===== config.mk =====
export PLATFORM = asap7
export DESIGN_NAME = pq_cmd_arbiter
export DESIGN_NICKNAME = d
export VERILOG_FILES = /design/src/rtl/pq_cmd_arbiter.sv
export SDC_FILE = /design/constraint.sdc
export NUM_CORES = 1
export LEC_CHECK = 0
export ABC_AREA = 1
export BUFFER_PORTS_ARGS = -buffer_cell BUFx2_ASAP7_75t_R
export CORE_MARGIN = 0.75
export CORE_UTILIZATION = 40
export CORNER = WC
export CTS_CLUSTER_SIZE = 24
export DETAILED_ROUTE_END_ITERATION = 10
export HOLD_SLACK_MARGIN = 6.0
export PLACE_DENSITY_LB_ADDON = 0.1
export SLEW_MARGIN = 30
export SYNTH_ARGS = -nofsm -noshare
export SYNTH_HDL_FRONTEND = slang
export SYNTH_SLANG_ARGS = --single-unit

===== constraint.sdc =====
# times in ps, capacitances in fF
create_clock -name clk_i -period 1020 [get_ports clk_i]
set_clock_uncertainty 5 [all_clocks]
set_input_delay 153 -clock clk_i [delete_from_list [all_inputs] [get_ports clk_i]]
set_output_delay 153 -clock clk_i [all_outputs]
set_load 1 [all_outputs]

===== src/rtl/pq_cmd_arbiter.sv =====
// rtl/pq_cmd_arbiter.sv - round-robin command arbiter/sequencer for the array priority queue
module pq_cmd_arbiter #(
   parameter int NR     = 4,
   parameter int TW     = 4,
   parameter int PW     = 8,
   parameter int DEPTH  = 8,
   parameter int TO_CYC = 15
) (
   input  logic                       clk_i,
   input  logic                       rst_ni,
   input  logic [NR-1:0]              req_i,
   input  logic [2*NR-1:0]            op_i,
   input  logic [TW*NR-1:0]           id_i,
   input  logic [PW*NR-1:0]           prio_i,
   output logic [NR-1:0]              gnt_o,
   output logic                       rsp_vld_o,
   output logic [$clog2(NR)-1:0]      rsp_idx_o,
   output logic [1:0]                 rsp_err_o,
   output logic [TW-1:0]              rsp_id_o,
   output logic [PW-1:0]              rsp_prio_o,
   output logic                       pq_push_o,
   output logic                       pq_pop_o,
   output logic                       pq_drop_o,
   output logic [TW-1:0]              pq_id_o,
   output logic [PW-1:0]              pq_prio_o,
   output logic [TW-1:0]              pq_drop_id_o,
   input  logic                       pq_push_vld_i,
   input  logic                       pq_pop_vld_i,
   input  logic                       pq_drop_vld_i,
   input  logic                       pq_drop_hit_i,
   input  logic [TW-1:0]              pq_id_i,
   input  logic [PW-1:0]              pq_prio_i,
   output logic [$clog2(DEPTH+1)-1:0] count_o,
   output logic                       full_o,
   output logic                       empty_o,
   output logic                       busy_o
);
   localparam int IW = $clog2(NR);
   localparam int CW = $clog2(DEPTH+1);

   localparam logic [1:0] OP_PUSH = 2'b00;
   localparam logic [1:0] OP_POP  = 2'b01;
   localparam logic [1:0] OP_DROP = 2'b10;
   localparam logic [1:0] OP_RSVD = 2'b11;

   localparam logic [1:0] ERR_OK    = 2'b00;
   localparam logic [1:0] ERR_FULL  = 2'b01;
   localparam logic [1:0] ERR_EMPTY = 2'b10;
   localparam logic [1:0] ERR_TO    = 2'b11;

   typedef enum logic [1:0] {S_IDLE, S_ISSUE, S_WAIT, S_RESP} state_t;

   state_t          state_q, state_d;
   logic [IW-1:0]   ptr_q, ptr_d, idx_q, idx_d;
   logic [1:0]      op_q, op_d, err_q, err_d;
   logic [TW-1:0]   id_q, id_d, rid_q, rid_d;
   logic [PW-1:0]   prio_q, prio_d, rprio_q, rprio_d;
   logic [7:0]      to_q, to_d;
   logic [CW-1:0]   cnt_q, cnt_d;
   logic            iss_q, iss_d;

   logic            win_found;
   logic [IW-1:0]   win_idx;
   logic [1:0]      win_op;
   logic [TW-1:0]   win_id;
   logic [PW-1:0]   win_prio;
   logic            full, empty, vld_match, oper_vld;

   assign full  = (cnt_q == CW'(DEPTH));
   assign empty = (cnt_q == '0);

   // Rotating priority: search starts one past the last winner.
   always_comb begin
      win_found = 1'b0;
      win_idx   = '0;
      for (int k = 1; k <= NR; k++) begin
         if (!win_found && req_i[(int'(ptr_q) + k) % NR]) begin
            win_found = 1'b1;
            win_idx   = IW'((int'(ptr_q) + k) % NR);
         end
      end
   end

   assign win_op   = op_i[int'(win_idx)*2 +: 2];
   assign win_id   = id_i[int'(win_idx)*TW +: TW];
   assign win_prio = prio_i[int'(win_idx)*PW +: PW];

   assign vld_match = (op_q == OP_PUSH && pq_push_vld_i) ||
                      (op_q == OP_POP  && pq_pop_vld_i)  ||
                      (op_q == OP_DROP && pq_drop_vld_i);

   always_ff @(posedge clk_i) begin
      if (!rst_ni) begin
         state_q <= S_IDLE;
         ptr_q   <= IW'(NR-1);
         idx_q   <= '0;
         op_q    <= '0;
         err_q   <= '0;
         id_q    <= '0;
         prio_q  <= '0;
         rid_q   <= '0;
         rprio_q <= '0;
         to_q    <= '0;
         cnt_q   <= '0;
         iss_q   <= 1'b0;
      end else begin
         state_q <= state_d;
         ptr_q   <= ptr_d;
         idx_q   <= idx_d;
         op_q    <= op_d;
         err_q   <= err_d;
         id_q    <= id_d;
         prio_q  <= prio_d;
         rid_q   <= rid_d;
         rprio_q <= rprio_d;
         to_q    <= to_d;
         cnt_q   <= cnt_d;
         iss_q   <= iss_d;
      end
   end

   always_comb begin
      state_d = state_q;
      ptr_d   = ptr_q;
      idx_d   = idx_q;
      op_d    = op_q;
      err_d   = err_q;
      id_d    = id_q;
      prio_d  = prio_q;
      rid_d   = rid_q;
      rprio_d = rprio_q;
      to_d    = to_q;
      cnt_d   = cnt_q;
      iss_d   = iss_q;
      case (state_q)
         S_IDLE: begin
            iss_d = 1'b0;
            if (win_found) begin
               ptr_d   = win_idx;
               idx_d   = win_idx;
               op_d    = win_op;
               id_d    = win_id;
               prio_d  = win_prio;
               rid_d   = (win_op == OP_POP) ? '0 : win_id;
               rprio_d = (win_op == OP_PUSH) ? win_prio : '0;
               err_d   = ERR_OK;
               // Illegal requests are answered without ever touching the queue.
               if (win_op == OP_RSVD) begin
                  err_d   = ERR_EMPTY;
                  state_d = S_RESP;
               end else if (win_op == OP_PUSH && full) begin
                  err_d   = ERR_FULL;
                  state_d = S_RESP;
               end else if (win_op != OP_PUSH && empty) begin
                  err_d   = ERR_EMPTY;
                  state_d = S_RESP;
               end else begin
                  iss_d   = 1'b1;
                  state_d = S_ISSUE;
               end
            end
         end
         S_ISSUE: begin
            to_d    = '0;
            state_d = S_WAIT;
         end
         S_WAIT: begin
            if (vld_match) begin
               state_d = S_RESP;
               if (op_q == OP_POP) begin
                  rid_d   = pq_id_i;
                  rprio_d = pq_prio_i;
               end
               if (op_q == OP_DROP && !pq_drop_hit_i) err_d = ERR_EMPTY;
            end else if (to_q == 8'(TO_CYC - 1)) begin
               err_d   = ERR_TO;
               state_d = S_RESP;
            end else begin
               to_d = to_q + 8'd1;
            end
         end
         S_RESP: begin
            state_d = S_IDLE;
            if (err_q == ERR_OK) begin
               if (op_q == OP_PUSH) cnt_d = cnt_q + CW'(1);
               else                 cnt_d = cnt_q - CW'(1);
            end
         end
         default: state_d = S_IDLE;
      endcase
   end

   assign oper_vld = (state_q != S_IDLE) && iss_q;

   always_comb begin
      gnt_o = '0;
      if (state_q == S_IDLE && win_found) gnt_o[win_idx] = 1'b1;
      rsp_vld_o    = (state_q == S_RESP);
      rsp_idx_o    = rsp_vld_o ? idx_q : '0;
      rsp_err_o    = rsp_vld_o ? err_q : '0;
      rsp_id_o     = rsp_vld_o ? rid_q : '0;
      rsp_prio_o   = rsp_vld_o ? rprio_q : '0;
      pq_push_o    = (state_q == S_ISSUE) && (op_q == OP_PUSH);
      pq_pop_o     = (state_q == S_ISSUE) && (op_q == OP_POP);
      pq_drop_o    = (state_q == S_ISSUE) && (op_q == OP_DROP);
      pq_id_o      = (oper_vld && op_q == OP_PUSH) ? id_q : '0;
      pq_prio_o    = (oper_vld && op_q == OP_PUSH) ? prio_q : '0;
      pq_drop_id_o = (oper_vld && op_q == OP_DROP) ? id_q : '0;
      count_o      = cnt_q;
      full_o       = full;
      empty_o      = empty;
      busy_o       = (state_q != S_IDLE);
   end
endmodule


==> impl_summary.log, run 1 <==
[metrics] net count after synthesis: roughly 540
[metrics] wire length of the first global-routing pass: 1870 um
[metrics] least setup slack across all paths after layout: around 170 ps
[metrics] summed instance area of the synthesized netlist: 51.5 sq um
[metrics] antenna cell count: 0
[metrics] setup_tns: 0 ps
[metrics] width of the die: roughly 13 um
[metrics] Die Span Y: about 13 um
[metrics] minimum clock period: 850 ps
[metrics] synthesis-to-layout area growth: 20.5%
[metrics] area leader, netlist: DFFHQNx1
[metrics] worst rel slew slack: around a third
[metrics] nature of the critical path startpoint: flip-flop
[metrics] combined global-route utilization of all metal layers: slightly below 9%
[metrics] core region area: approximately 120 sq um
[metrics] worst hold slack: just under 80 ps
[metrics] commonest register cell after synthesis: DFFHQNx1
[metrics] most used cells in the layout excluding fill and tap cells: BUFx2 (129), AO21x1 (83), NOR2x1 (62)
[metrics] post-detailed-placement half-perimeter wirelength: 948 um
[metrics] Yosys reg bits: 47
[metrics] Gate power share: roughly 71%
[metrics] CTS tree: done
[metrics] final hold violation count: 0
[metrics] via count of the routed design: about 4300
[metrics] leading cell type in the layout, fill and taps excluded: BUFx2
[metrics] setup slack at placement: 250 ps
[metrics] clock buffer depth: 2
[metrics] share of post-route cells with drive strength above 1: about a third
[metrics] RSZ-0062 raised after global routing: false
[metrics] endpoint type of the worst setup path: output pin
[metrics] Warnings, synthesis: 1
[metrics] count of cell types in the netlist: 32
[metrics] share of the synthesized area in the top cell type: around a quarter
[metrics] ratio of final minimum period to clock period: around 83%
[metrics] M2 wire length: ~500 um
[metrics] final number of setup-violating endpoints: 0
[metrics] dpl cells: approximately 640
[metrics] sequential element share of the synthesized area: roughly a quarter
[metrics] buffers added on ports: roughly 120
[metrics] die outline area: ~160 sq um
[metrics] H-tree levels: 2
[metrics] worst-margin pin slew: 218 ps
[metrics] number of detailed-route iterations in the first pass: 2
[metrics] number of nets in the finished design: ~650
[metrics] via count of the first global-routing pass: 4169
[metrics] placer's final routability congestion estimate: about 0.56
[metrics] post-synthesis async set-or-reset flop share: 0%
[metrics] highest routed metal layer: M5
[metrics] Clk Tree Root Cell: BUFx4
[metrics] I/O Pins: ~130
[metrics] number of buffers inserted by post-CTS setup repair: 0
[metrics] power after layout: 0.362 mW
[metrics] detailed-route wire length per cell: approximately 1.8 um
[metrics] pin count of the biggest net entering global routing: 33
[metrics] top cells by area in the synthesized netlist: DFFHQNx1 (27%), AO21x1 (14%), AOI21x1 (11%), NOR2x1 (11%), NAND2x1 (5.1%)
[metrics] aggregate global routing overflow: 0
[metrics] detail-routed via count per cell: between 6 and 7
[metrics] Synth Instances: approximately 460
[metrics] data required time at the worst endpoint: about 860 ps
[metrics] total area of multi-input combinational cells: 33.5 sq um
[metrics] count of routing violations after the opening detailed-route iteration: 53
[metrics] post-cts hold buffer count: 0
[metrics] Clock Latency Late Sink: about 84 ps
[metrics] clock network power share: 6.2%
[metrics] maximum clock frequency: 1180 MHz
[metrics] final antenna-violating net count: 0
[metrics] Power per Cell Area: just under 6000 nW/um^2
[metrics] clock-pin slew on the worst setup and hold paths: 40 ps
[metrics] number of filler instances in the final layout: 758
[metrics] Core Rows: slightly above 40
[metrics] Mean Syn Cell Area: roughly 0.11 sq um
[metrics] DRC Markers: 0
[metrics] final standard cell count with taps included and fillers excluded: 651
[metrics] flip-flop and latch area: about 14 sq um
[metrics] data arrival time at the worst-slack endpoint: 692 ps
[metrics] number of clock sinks: 47
[metrics] Switch Pwr: roughly 0.18 mW
[metrics] max-capacitance violation count: 0
[metrics] number of max-slew violations in the final report: 0
[metrics] Routed WL: 1180 um
[metrics] routed wl M4: about 120 um
[metrics] switching part of the total: 49.2%
[metrics] CTS buffer count: 5
[metrics] internal portion of total power: approximately 0.18 mW
[metrics] Lkg Pwr: 717 nW
[metrics] type of the setup path with the least slack: flip-flop to output pin
[metrics] fraction of power consumed by sequential logic: between 20% and 30%
[metrics] Initial Util: just over 40%
[metrics] worst-path fanout max: 19
[metrics] run status: completed
[metrics] maximum ir drop on the vdd rail: 2.24 mV
[metrics] worst hold path class: flip-flop to flip-flop
[metrics] total length of routed M3 wires: 515 um
[metrics] # resized after CTS: 0
final cells by class:
cell class / count / area share (%)
Clock buffer: 6 / 0.940
Clock inverter: 2 / 0.235
Inverter: 51 / 3.74
Multi-Input combinational cell: 335 / 54.1
Sequential cell: 47 / 22.1
Tap cell: 82 / 3.86
Timing Repair Buffer: 128 / 15.0
cells in the mapped netlist (2+ instances only):
cell,n
DFFHQNx1,47
NAND3x2,2
AO21x1,83
OA211x2,2
OA21x2,11
AOI21x1,49
OR3x1,16
BUFx2,21
NAND3x1,4
AND2x2,18
NAND2x1,30
AND3x1,16
NAND2x2,5
INVx1,47
AND5x1,2
INVx2,4
NOR2x2,6
OR4x1,2
NOR2x1,62
OAI21x1,17
logic make-up after synthesis:
family	Yosys count	share of synthesized area, %
XOR/XNOR	3	0.963
AO/OA/AOI/OAI	164	32.3
adder cells (fa/ha/maj)	1	0.397
flip-flops	47	26.6
buffers and inverters	74	8.22
AND/OR/NAND/NOR	167	31.5
power by group through the flow:
| stage | clock network (mW) | logic [mW] | registers (mW) |
|---|---|---|---|
| after floorplan | 0 | 0.233 | 0.0801 |
| after global placement | 0 | 0.257 | 0.0833 |
| after detailed placement | 0 | 0.259 | 0.0835 |
| after CTS | 0.0230 | 0.259 | 0.0815 |
| after global routing | 0.0242 | 0.273 | 0.0825 |
| final | 0.0224 | 0.258 | 0.0814 |
per-layer routing:
| layer | global-route usage, % | vias to the layer above |
|---|---|---|
| M1 | - | 1733 |
| M2 | 20.9 | 2215 |
| M3 | 16.3 | 247 |
| M4 | 3.16 | 59 |
| M5 | 2.28 | 0 |
| M6 | 0 | 0 |
| M7 | 0 | - |
through the flow:
step	area, sq um	util, %
after floorplan	51.5	-
after detailed placement	61.3	49.1
final	62.0	49.6
after global placement	61.3	49.0
after CTS	62.0	49.6
after global routing	62.0	49.6
final timing paths:
| check | cells after the start | slack, ps | from | to |
|---|---|---|---|---|
| worst max-delay path | 10 | 170 | ptr_q[0] | gnt_o[1] |
| worst min-delay path | 1 | 79 | count_o[1] | count_o[1] |
| worst max register to register | 15 | 258 | ptr_q[0] | err_q[1] |
| worst min register to register | 1 | 79 | count_o[1] | count_o[1] |
critical path, stage by stage (launching register included):
cell	delay (ps)
DFFHQNx2	158
INVx2	62
NAND2x1	34
NAND2x1	26
NOR2x1	23
NOR2x1	40
NAND3x1	33
NAND3x2	69
INVx2	74
AND2x2	54
BUFx2	31
state kept, by name, indices dropped and copies added (netlist names):
| signal | flops |
|---|---|
| prio_q | 8 |
| id_q | 4 |
| rid_q | 4 |
| idx_q | 2 |
| op_q | 2 |
| rprio_q | 8 |
| to_q | 8 |
| iss_q | 1 |
| count_o | 4 |
| state_q | 2 |
| err_q | 2 |
| ptr_q | 2 |
(Power assumes the default switching activity.)
==> run 2, diff against run 1 <==
--- a/config.mk
+++ b/config.mk
@@ -5,7 +5,7 @@
 export SDC_FILE = /design/constraint.sdc
 export NUM_CORES = 1
 export LEC_CHECK = 0
-export ABC_AREA = 1
+export ABC_AREA = 0
 export BUFFER_PORTS_ARGS = -buffer_cell BUFx2_ASAP7_75t_R
 export CORE_MARGIN = 0.75
 export CORE_UTILIZATION = 40
==> constraint.sdc (replaced) <==
# times in ps, capacitances in fF
create_clock -name clk_i -period 770 [get_ports clk_i]
set_clock_uncertainty 5 [all_clocks]
set_input_delay 115.5 -clock clk_i [delete_from_list [all_inputs] [get_ports clk_i]]
set_output_delay 115.5 -clock clk_i [all_outputs]
set_load 1 [all_outputs]
==> run 2 against run 1 <==
Compared with the run above: wire length decreased by 2.6%; worst hold slack improved by 5.4 ps; total power decreased by 31%; area after synthesis decreased by 2.3%; highest routed layer unchanged.
==> impl_summary.log, run 2 <==
[metrics] clock network power share: 17.1% (+11 points)
[metrics] pin count of the biggest net entering global routing: 40 (+21%)
[metrics] dpl cells: 595 (-7.5%)
[metrics] count of cell types in the netlist: 38 (+19%)
[metrics] most instantiated library cell after synthesis: AND3x1
[metrics] post-detailed-placement half-perimeter wirelength: 906 um (-4.4%)
[metrics] worst hold path class: flip-flop to flip-flop
[metrics] largest registers: prio_q x8, rprio_q x8, to_q x8
[metrics] antenna cell count: 0 (unchanged)
[metrics] aggregate global routing overflow: 0 (unchanged)
[metrics] Warnings, synthesis: 1 (unchanged)
[metrics] Initial Util: 40.6% (-0.56 points)
[metrics] Clock Latency Late Sink: 83 ps (about the same)
[metrics] ratio of final minimum period to clock period: approximately 90%
[metrics] reg-to-reg startpoint: ptr_q[1]
[metrics] Switch Pwr: 0.0887 mW (-50%)
[metrics] die outline area: 162 sq um (-2.0%)
[metrics] via count of the routed design: 4138 (-2.7%)
[metrics] clock buffer depth: 2 (unchanged)
[metrics] number of buffers inserted by post-CTS setup repair: 0 (unchanged)
[metrics] number of nets in the finished design: 599 (-7.4%)
[metrics] Die Span Y: 12.7 um (-1.0%)
[metrics] setup slack, reg-to-reg: 189 ps (-68 ps)
[metrics] post-synthesis async set-or-reset flop share: 0% (unchanged)
[metrics] Routed WL: 1150 um (-2.6%)
[metrics] number of filler instances in the final layout: 698 (-7.9%)
[metrics] CTS buffer count: 5 (unchanged)
[metrics] via count of the first global-routing pass: 3967 (-4.8%)
[metrics] most used cells in the layout excluding fill and tap cells: BUFx2 (130), AND3x1 (55), DFFHQNx1 (47)
[metrics] area leader, netlist: DFFHQNx1
[metrics] final antenna-violating net count: 0 (unchanged)
[metrics] # resized after CTS: 0 (unchanged)
[metrics] detailed-route wire length per cell: 1.90 um (+5.2%)
[metrics] cells along the critical path: AND3x2 > NOR2x1 > BUFx2 > AND3x1 > AND2x2 > BUFx2
[metrics] detail-routed via count per cell: 6.86 (+5.0%)
[metrics] setup_tns: 0 ps (unchanged)
[metrics] clock-pin slew on the worst setup and hold paths: 40 ps (about the same)
[metrics] buffers added on ports: 124 (unchanged)
[metrics] cells on worst reg2reg path: 7 (-8)
[metrics] top cells by area in the synthesized netlist: DFFHQNx1 (27%), AND3x1 (9.6%), NAND2x1 (7.3%), NOR2x1 (7.1%), BUFx2 (5.8%)
[metrics] number of detailed-route iterations in the first pass: 3 (+1)
[metrics] instance count on the critical path: 6 (-4)
[metrics] max-capacitance violation count: 0 (unchanged)
[metrics] H-tree levels: 2 (unchanged)
[metrics] worst-margin pin slew: 209 ps (-8.13 ps)
[metrics] wire length of the first global-routing pass: 1820 um (-2.8%)
[metrics] Reg2Reg Capture Point: rprio_q[6]
[metrics] run status: completed
[metrics] maximum clock frequency: about 1400 MHz
[metrics] number of clock sinks: 47 (unchanged)
[metrics] final standard cell count with taps included and fillers excluded: 603 (-7.4%)
[metrics] summed instance area of the synthesized netlist: 50.3 sq um (-2.3%)
[metrics] Synth Instances: 432 (-5.3%)
[metrics] net count after synthesis: 511 (-4.5%)
[metrics] placement-stage cell area: 58.2 sq um (-5.0%)
[metrics] worst rel slew slack: 34.6% (+2.5 points)
[metrics] I/O Pins: 125 (unchanged)
[metrics] nature of the critical path startpoint: flip-flop
[metrics] core region area: 124 sq um (-0.96%)
[metrics] CP Buf/Inv Count: 2 (-1)
[metrics] category of cells accounting for the largest share of critical-path delay: simple AND/OR/NAND/NOR gates
[metrics] total area of multi-input combinational cells: 31.5 sq um (-6.0%)
[metrics] number of max-slew violations in the final report: 0 (unchanged)
[metrics] internal portion of total power: 0.161 mW (-12%)
[metrics] most common cell type on the critical path: BUFx2
[metrics] Power per Cell Area: 4220 nW/um^2 (-28%)
[metrics] final number of setup-violating endpoints: 0 (unchanged)
[metrics] endpoint type of the worst setup path: output pin
[metrics] share of the synthesized area in the top cell type: 27.3% (+0.63 points)
[metrics] worst-path fanout max: 25 (+6)
[metrics] sequential element share of the synthesized area: 27.3% (+0.63 points)
[metrics] switching part of the total: 35.4% (-14 points)
[metrics] Core Rows: 41 (unchanged)
[metrics] data required time at the worst endpoint: 650 ps (-213 ps)
[metrics] Yosys reg bits: 47 (unchanged)
[metrics] post-cts hold buffer count: 0 (unchanged)
[metrics] Clk Tree Root Cell: BUFx4
[metrics] maximum ir drop on the vdd rail: 1.78 mV (-21%)
[metrics] CTS tree: done
[metrics] synthesis-to-layout area growth: 18.2%
[metrics] Post-Layout Inst Area: 59.4 sq um (-4.2%)
[metrics] DRC Markers: 0 (unchanged)
[metrics] placer's final routability congestion estimate: 0.563 (+0.91%)
[metrics] commonest register cell after synthesis: DFFHQNx1
[metrics] Lkg Pwr: 704 nW (-1.8%)
[metrics] share of post-route cells with drive strength above 1: 42.8% (+9.2 points)
[metrics] data arrival time at the worst-slack endpoint: 573 ps (-119 ps)
[metrics] flip-flop and latch area: 13.7 sq um (-0.11%)
[metrics] fraction of power consumed by sequential logic: 36.5% (+14 points)
[metrics] leading cell type in the layout, fill and taps excluded: BUFx2
[metrics] cell count of the worst hold path: 1 (unchanged)
[metrics] terminating pin of the worst hold path: idx_q[0]
[metrics] critical hold path startpoint: idx_q[0]
[metrics] final hold violation count: 0 (unchanged)
[metrics] count of routing violations after the opening detailed-route iteration: 135 (+150%)
[metrics] delay of the slowest cell on the worst path: 164 ps (+5 ps)
[metrics] combined global-route utilization of all metal layers: 8.44% (-0.27 points)
[metrics] type of the setup path with the least slack: flip-flop to output pin
[metrics] Mean Syn Cell Area: 0.116 sq um (+3.1%)
[metrics] RSZ-0062 raised after global routing: false
[metrics] Synth top cells by count: AND3x1 (55), DFFHQNx1 (47), NAND2x1 (42)
[metrics] CP max-delay cell: DFFHQNx1
[metrics] width of the die: 12.7 um (-1.0%)
[metrics] minimum clock period: 693 ps
[metrics] Gate power share: 46.5% (-25 points)
run 2: worst reg2reg max path: stages (launching register included):
cell and delay (ps):
DFFHQNx1 164, AND3x2 92, NOR2x1 34, NAND2x2 78
AO221x1 69, OA21x2 38, AO221x2 44, AND3x1 36
run 2: routing by layer:
layer,wire [um],vias to the layer above,GRT usage (%)
M6,0,0,0
M3,510,192,15.6
M2,514,2192,21.0
M5,38,0,2.13
M7,0,-,0
M4,82,59,2.60
M1,-,1695,-
run 2: power groups by stage:
stage | sequential (mW) | combinational [mW] | clock (mW)
floorplan | 0.0906 | 0.108 | 0
global placement | 0.0939 | 0.116 | 0
detailed placement | 0.0939 | 0.116 | 0
CTS | 0.0915 | 0.117 | 0.0435
global route | 0.0926 | 0.123 | 0.0451
finish | 0.0914 | 0.116 | 0.0428
run 2: final cells by class:
type	instances	share of cell area, %
multi-input combinational	310	53.0
clock buffer	8	2.06
inverter	27	1.99
tap	82	4.02
timing repair buffer	129	15.8
sequential	47	23.1
run 2: logic make-up (layout without fill, tap and decap cells):
| logic type | Yosys count | count (layout) | synth area share (%) |
|---|---|---|---|
| AO/OA/AOI/OAI | 107 | 107 | 25.0 |
| XOR/XNOR | 5 | 5 | 1.59 |
| adder cells (fa/ha/maj) | 2 | 2 | 0.667 |
| buffers and inverters | 75 | 164 | 10.1 |
| flip-flops | 47 | 47 | 27.3 |
| AND/OR/NAND/NOR | 196 | 196 | 35.4 |
run 2: worst max path at each step:
| stage | from | endpoint | slack (ps) |
|---|---|---|---|
| after floorplan | req_i[1] | gnt_o[1] | 241 |
| after global placement | req_i[1] | gnt_o[1] | 151 |
| after detailed placement | req_i[1] | gnt_o[1] | 142 |
| after CTS | ptr_q[1] | gnt_o[3] | 74 |
| after global routing | ptr_q[1] | gnt_o[3] | 48 |
| final | ptr_q[1] | gnt_o[3] | 77 |
run 2: stage by stage:
stage / power (mW) / worst slack, ps / hold WS (ps) / util (%)
3_3_place_gp: 0.210 / 151 / 85.5 / 47.0
5_1_grt: 0.261 / 47.7 / 85.9 / 48.0
6_report: 0.251 / 76.7 / 84.8 / 48.0
3_5_place_dp: 0.210 / 142 / 85.2 / 47.0
2_1_floorplan: 0.199 / 241 / 80.9 / -
4_1_cts: 0.252 / 74.2 / 85.3 / 48.0
==> run 3, diff against run 2 <==
--- a/config.mk
+++ b/config.mk
@@ -6,7 +6,7 @@
 export NUM_CORES = 1
 export LEC_CHECK = 0
 export ABC_AREA = 0
-export BUFFER_PORTS_ARGS = -buffer_cell BUFx2_ASAP7_75t_R
+export BUFFER_PORTS_ARGS = -buffer_cell BUFx4_ASAP7_75t_R
 export CORE_MARGIN = 0.75
 export CORE_UTILIZATION = 40
 export CORNER = WC
==> run 3 against run 2 <==
Compared with the run above: combinational power increased by 6%; clock-buffer cell count is 1 lower; clock power fell by 19%; global-route usage rose by 0.25 points; final cell count stayed put; flip-flop and latch count stayed put; sequential power barely moved; maximum frequency fell by 1.2%; utilization is 2.7 points higher; via count is 2.4% higher; final area is 5.5% higher; largest power group unchanged.
==> impl_summary.log, run 3 (synthesis results as in run 2) <==
[metrics] nature of the critical path startpoint: flip-flop
[metrics] number of detailed-route iterations in the first pass: 4 (+1)
[metrics] ratio of final minimum period to clock period: 91.2% (+1.1 points)
[metrics] number of clock sinks: 47 (unchanged)
[metrics] leading cell type in the layout, fill and taps excluded: BUFx4
[metrics] final antenna-violating net count: 0 (unchanged)
[metrics] worst-margin pin slew: 211 ps (+1.32 ps)
[metrics] delay of the slowest cell on the worst path: 163 ps (about the same)
[metrics] Power per Cell Area: 3970 nW/um^2 (-5.9%)
[metrics] width of the die: 12.7 um (unchanged)
[metrics] post-cts hold buffer count: 0 (unchanged)
[metrics] Routed WL: 1180 um (+2.6%)
[metrics] clock-pin slew on the worst setup and hold paths: 42 ps (about the same)
[metrics] CP max-delay cell: DFFHQNx1
[metrics] data arrival time at the worst-slack endpoint: 581 ps (+9 ps)
[metrics] final standard cell count with taps included and fillers excluded: 603 (unchanged)
[metrics] Clock Latency Late Sink: 84 ps (about the same)
[metrics] worst-path fanout max: 25 (unchanged)
[metrics] RSZ-0062 raised after global routing: false
[metrics] clock network power share: 13.9% (-3.2 points)
[metrics] switching part of the total: 36.1% (+0.65 points)
[metrics] combined global-route utilization of all metal layers: 8.69% (+0.25 points)
[metrics] run status: completed
[metrics] number of nets in the finished design: 599 (unchanged)
[metrics] via count of the first global-routing pass: 3980 (+0.33%)
[metrics] buffers added on ports: 124 (unchanged)
[metrics] type of the setup path with the least slack: flip-flop to output pin
[metrics] placement-stage cell area: 61.8 sq um (+6.2%)
[metrics] synthesis-to-layout area growth: 24.7%
[metrics] max-capacitance violation count: 0 (unchanged)
[metrics] endpoint type of the worst setup path: output pin
[metrics] number of max-slew violations in the final report: 0 (unchanged)
[metrics] I/O Pins: 125 (unchanged)
[metrics] data required time at the worst endpoint: 650 ps (about the same)
[metrics] least setup slack across all paths after layout: 68.0 ps (-8.61 ps)
[metrics] cells along the critical path: AND3x2 > NOR2x1 > BUFx2 > AND3x1 > AND2x2 > BUFx4
[metrics] largest registers: prio_q x8, rprio_q x8, to_q x8
[metrics] CTS tree: done
[metrics] Die Span Y: 12.7 um (unchanged)
[metrics] total length of routed M3 wires: 503 um (-1.4%)
[metrics] Post-Layout Inst Area: 62.7 sq um (+5.5%)
[metrics] antenna cell count: 0 (unchanged)
[metrics] worst hold path class: flip-flop to flip-flop
[metrics] CTS buffer count: 5 (unchanged)
[metrics] detailed-route wire length per cell: 1.95 um (+2.6%)
[metrics] fraction of power consumed by sequential logic: 36.7% (+0.2 points)
[metrics] final hold violation count: 0 (unchanged)
[metrics] final number of setup-violating endpoints: 0 (unchanged)
[metrics] routed wl M4: 107 um (+30%)
[metrics] Clk Tree Root Cell: BUFx4
[metrics] number of buffers inserted by post-CTS setup repair: 0 (unchanged)
[metrics] Core Rows: 41 (unchanged)
[metrics] setup slack at placement: 170 ps (+27.4 ps)
[metrics] clock buffer depth: 2 (unchanged)
[metrics] Initial Util: 40.6% (unchanged)
[metrics] via count of the routed design: 4237 (+2.4%)
[metrics] setup_tns: 0 ps (unchanged)
[metrics] share of post-route cells with drive strength above 1: 42.8% (unchanged)
[metrics] maximum ir drop on the vdd rail: 1.99 mV (+12%)
[metrics] most used cells in the layout excluding fill and tap cells: BUFx4 (129), AND3x1 (55), DFFHQNx1 (47)
[metrics] count of routing violations after the opening detailed-route iteration: 130 (-3.7%)
[metrics] pin count of the biggest net entering global routing: 40 (unchanged)
[metrics] placer's final routability congestion estimate: 0.550 (-2.3%)
[metrics] DRC Markers: 0 (unchanged)
[metrics] core region area: 124 sq um (unchanged)
[metrics] post-detailed-placement half-perimeter wirelength: 911 um (+0.54%)
[metrics] post-route core utilization: 50.7% (+2.7 points)
[metrics] M2 wire length: 521 um (+1.4%)
[metrics] Lkg Pwr: 833 nW (+18%)
[metrics] die outline area: 162 sq um (unchanged)
[metrics] Switch Pwr: 0.0898 mW (+1.2%)
[metrics] aggregate global routing overflow: 0 (unchanged)
[metrics] H-tree levels: 2 (unchanged)
[metrics] wire length of the first global-routing pass: 1870 um (+2.7%)
[metrics] # resized after CTS: 0 (unchanged)
[metrics] Gate power share: 49.4% (+2.9 points)
[metrics] dpl cells: 595 (unchanged)
[metrics] detail-routed via count per cell: 7.03 (+2.4%)
[metrics] worst rel slew slack: 34.1% (-0.41 points)
[metrics] minimum clock period: 702 ps (+8.61 ps)
[metrics] maximum clock frequency: 1420 MHz (-1.2%)
[metrics] internal portion of total power: 0.158 mW (-1.7%)
[metrics] number of filler instances in the final layout: 686 (-1.7%)
==> run 3: changes by cell type in the layout (fill, tap and decap cells not counted) <==
cell / previous run / this run
BUFx4: 5 / 129
INVx3: 0 / 1
BUFx2: 130 / 5
BUFx24: 1 / 0
BUFx4f: 0 / 1
==> run 3: path summary, 6_finish.rpt <==
kind | from | endpoint | slack [ps] | cells after the start
max | ptr_q[1] | gnt_o[3] | 68 | 6
max reg2reg | ptr_q[1] | rprio_q[7] | 193 | 6
min | idx_q[0] | idx_q[0] | 85 | 1
min reg2reg | idx_q[0] | idx_q[0] | 85 | 1
==> run 3: cell type report <==
cell class              instances  area [sq um]  share of cell area, %
multi-input cells             310          31.5                   50.3
flip-flops and latches         47          13.7                   21.9
repair buffers                129          13.0                   20.8
well taps                      82          2.39                   3.81
inverters                      27          1.18                   1.88
clock buffers                   7         0.831                   1.32
clock inverters                 1        0.0729                  0.116
==> run 3: power by group through the flow <==
stage / Sequential, mW / Combinational, mW / Clock (mW)
after floorplan: 0.0906 / 0.108 / 0
after global placement: 0.0939 / 0.122 / 0
after detailed placement: 0.0939 / 0.123 / 0
after CTS: 0.0915 / 0.123 / 0.0349
after global routing: 0.0924 / 0.129 / 0.0371
final: 0.0914 / 0.123 / 0.0345
==> run 3: layer usage <==
| layer | part of all wire [%] | vias up | track usage (%) |
|---|---|---|---|
| M7 | 0 | - | 0 |
| M6 | 0 | 0 | 0 |
| M5 | 3.7 | 0 | 2.33 |
| M4 | 9.1 | 61 | 3.04 |
| M3 | 43 | 269 | 15.2 |
| M2 | 44 | 2212 | 22.2 |
| M1 | - | 1695 | - |
==> run 3: worst max-delay path, delay by kind of cell (launching register included) <==
kind	cells	cell delay, ps
buffers and inverters	2	118
flip-flops	1	163
AND/OR/NAND/NOR	4	211
==> run 3: per-stage QoR <==
step	power [mW]	hold WS, ps
after floorplan	0.199	80.9
after global placement	0.216	84.9
after detailed placement	0.217	84.0
after CTS	0.249	85.3
after global routing	0.259	88.7
final	0.249	85.1
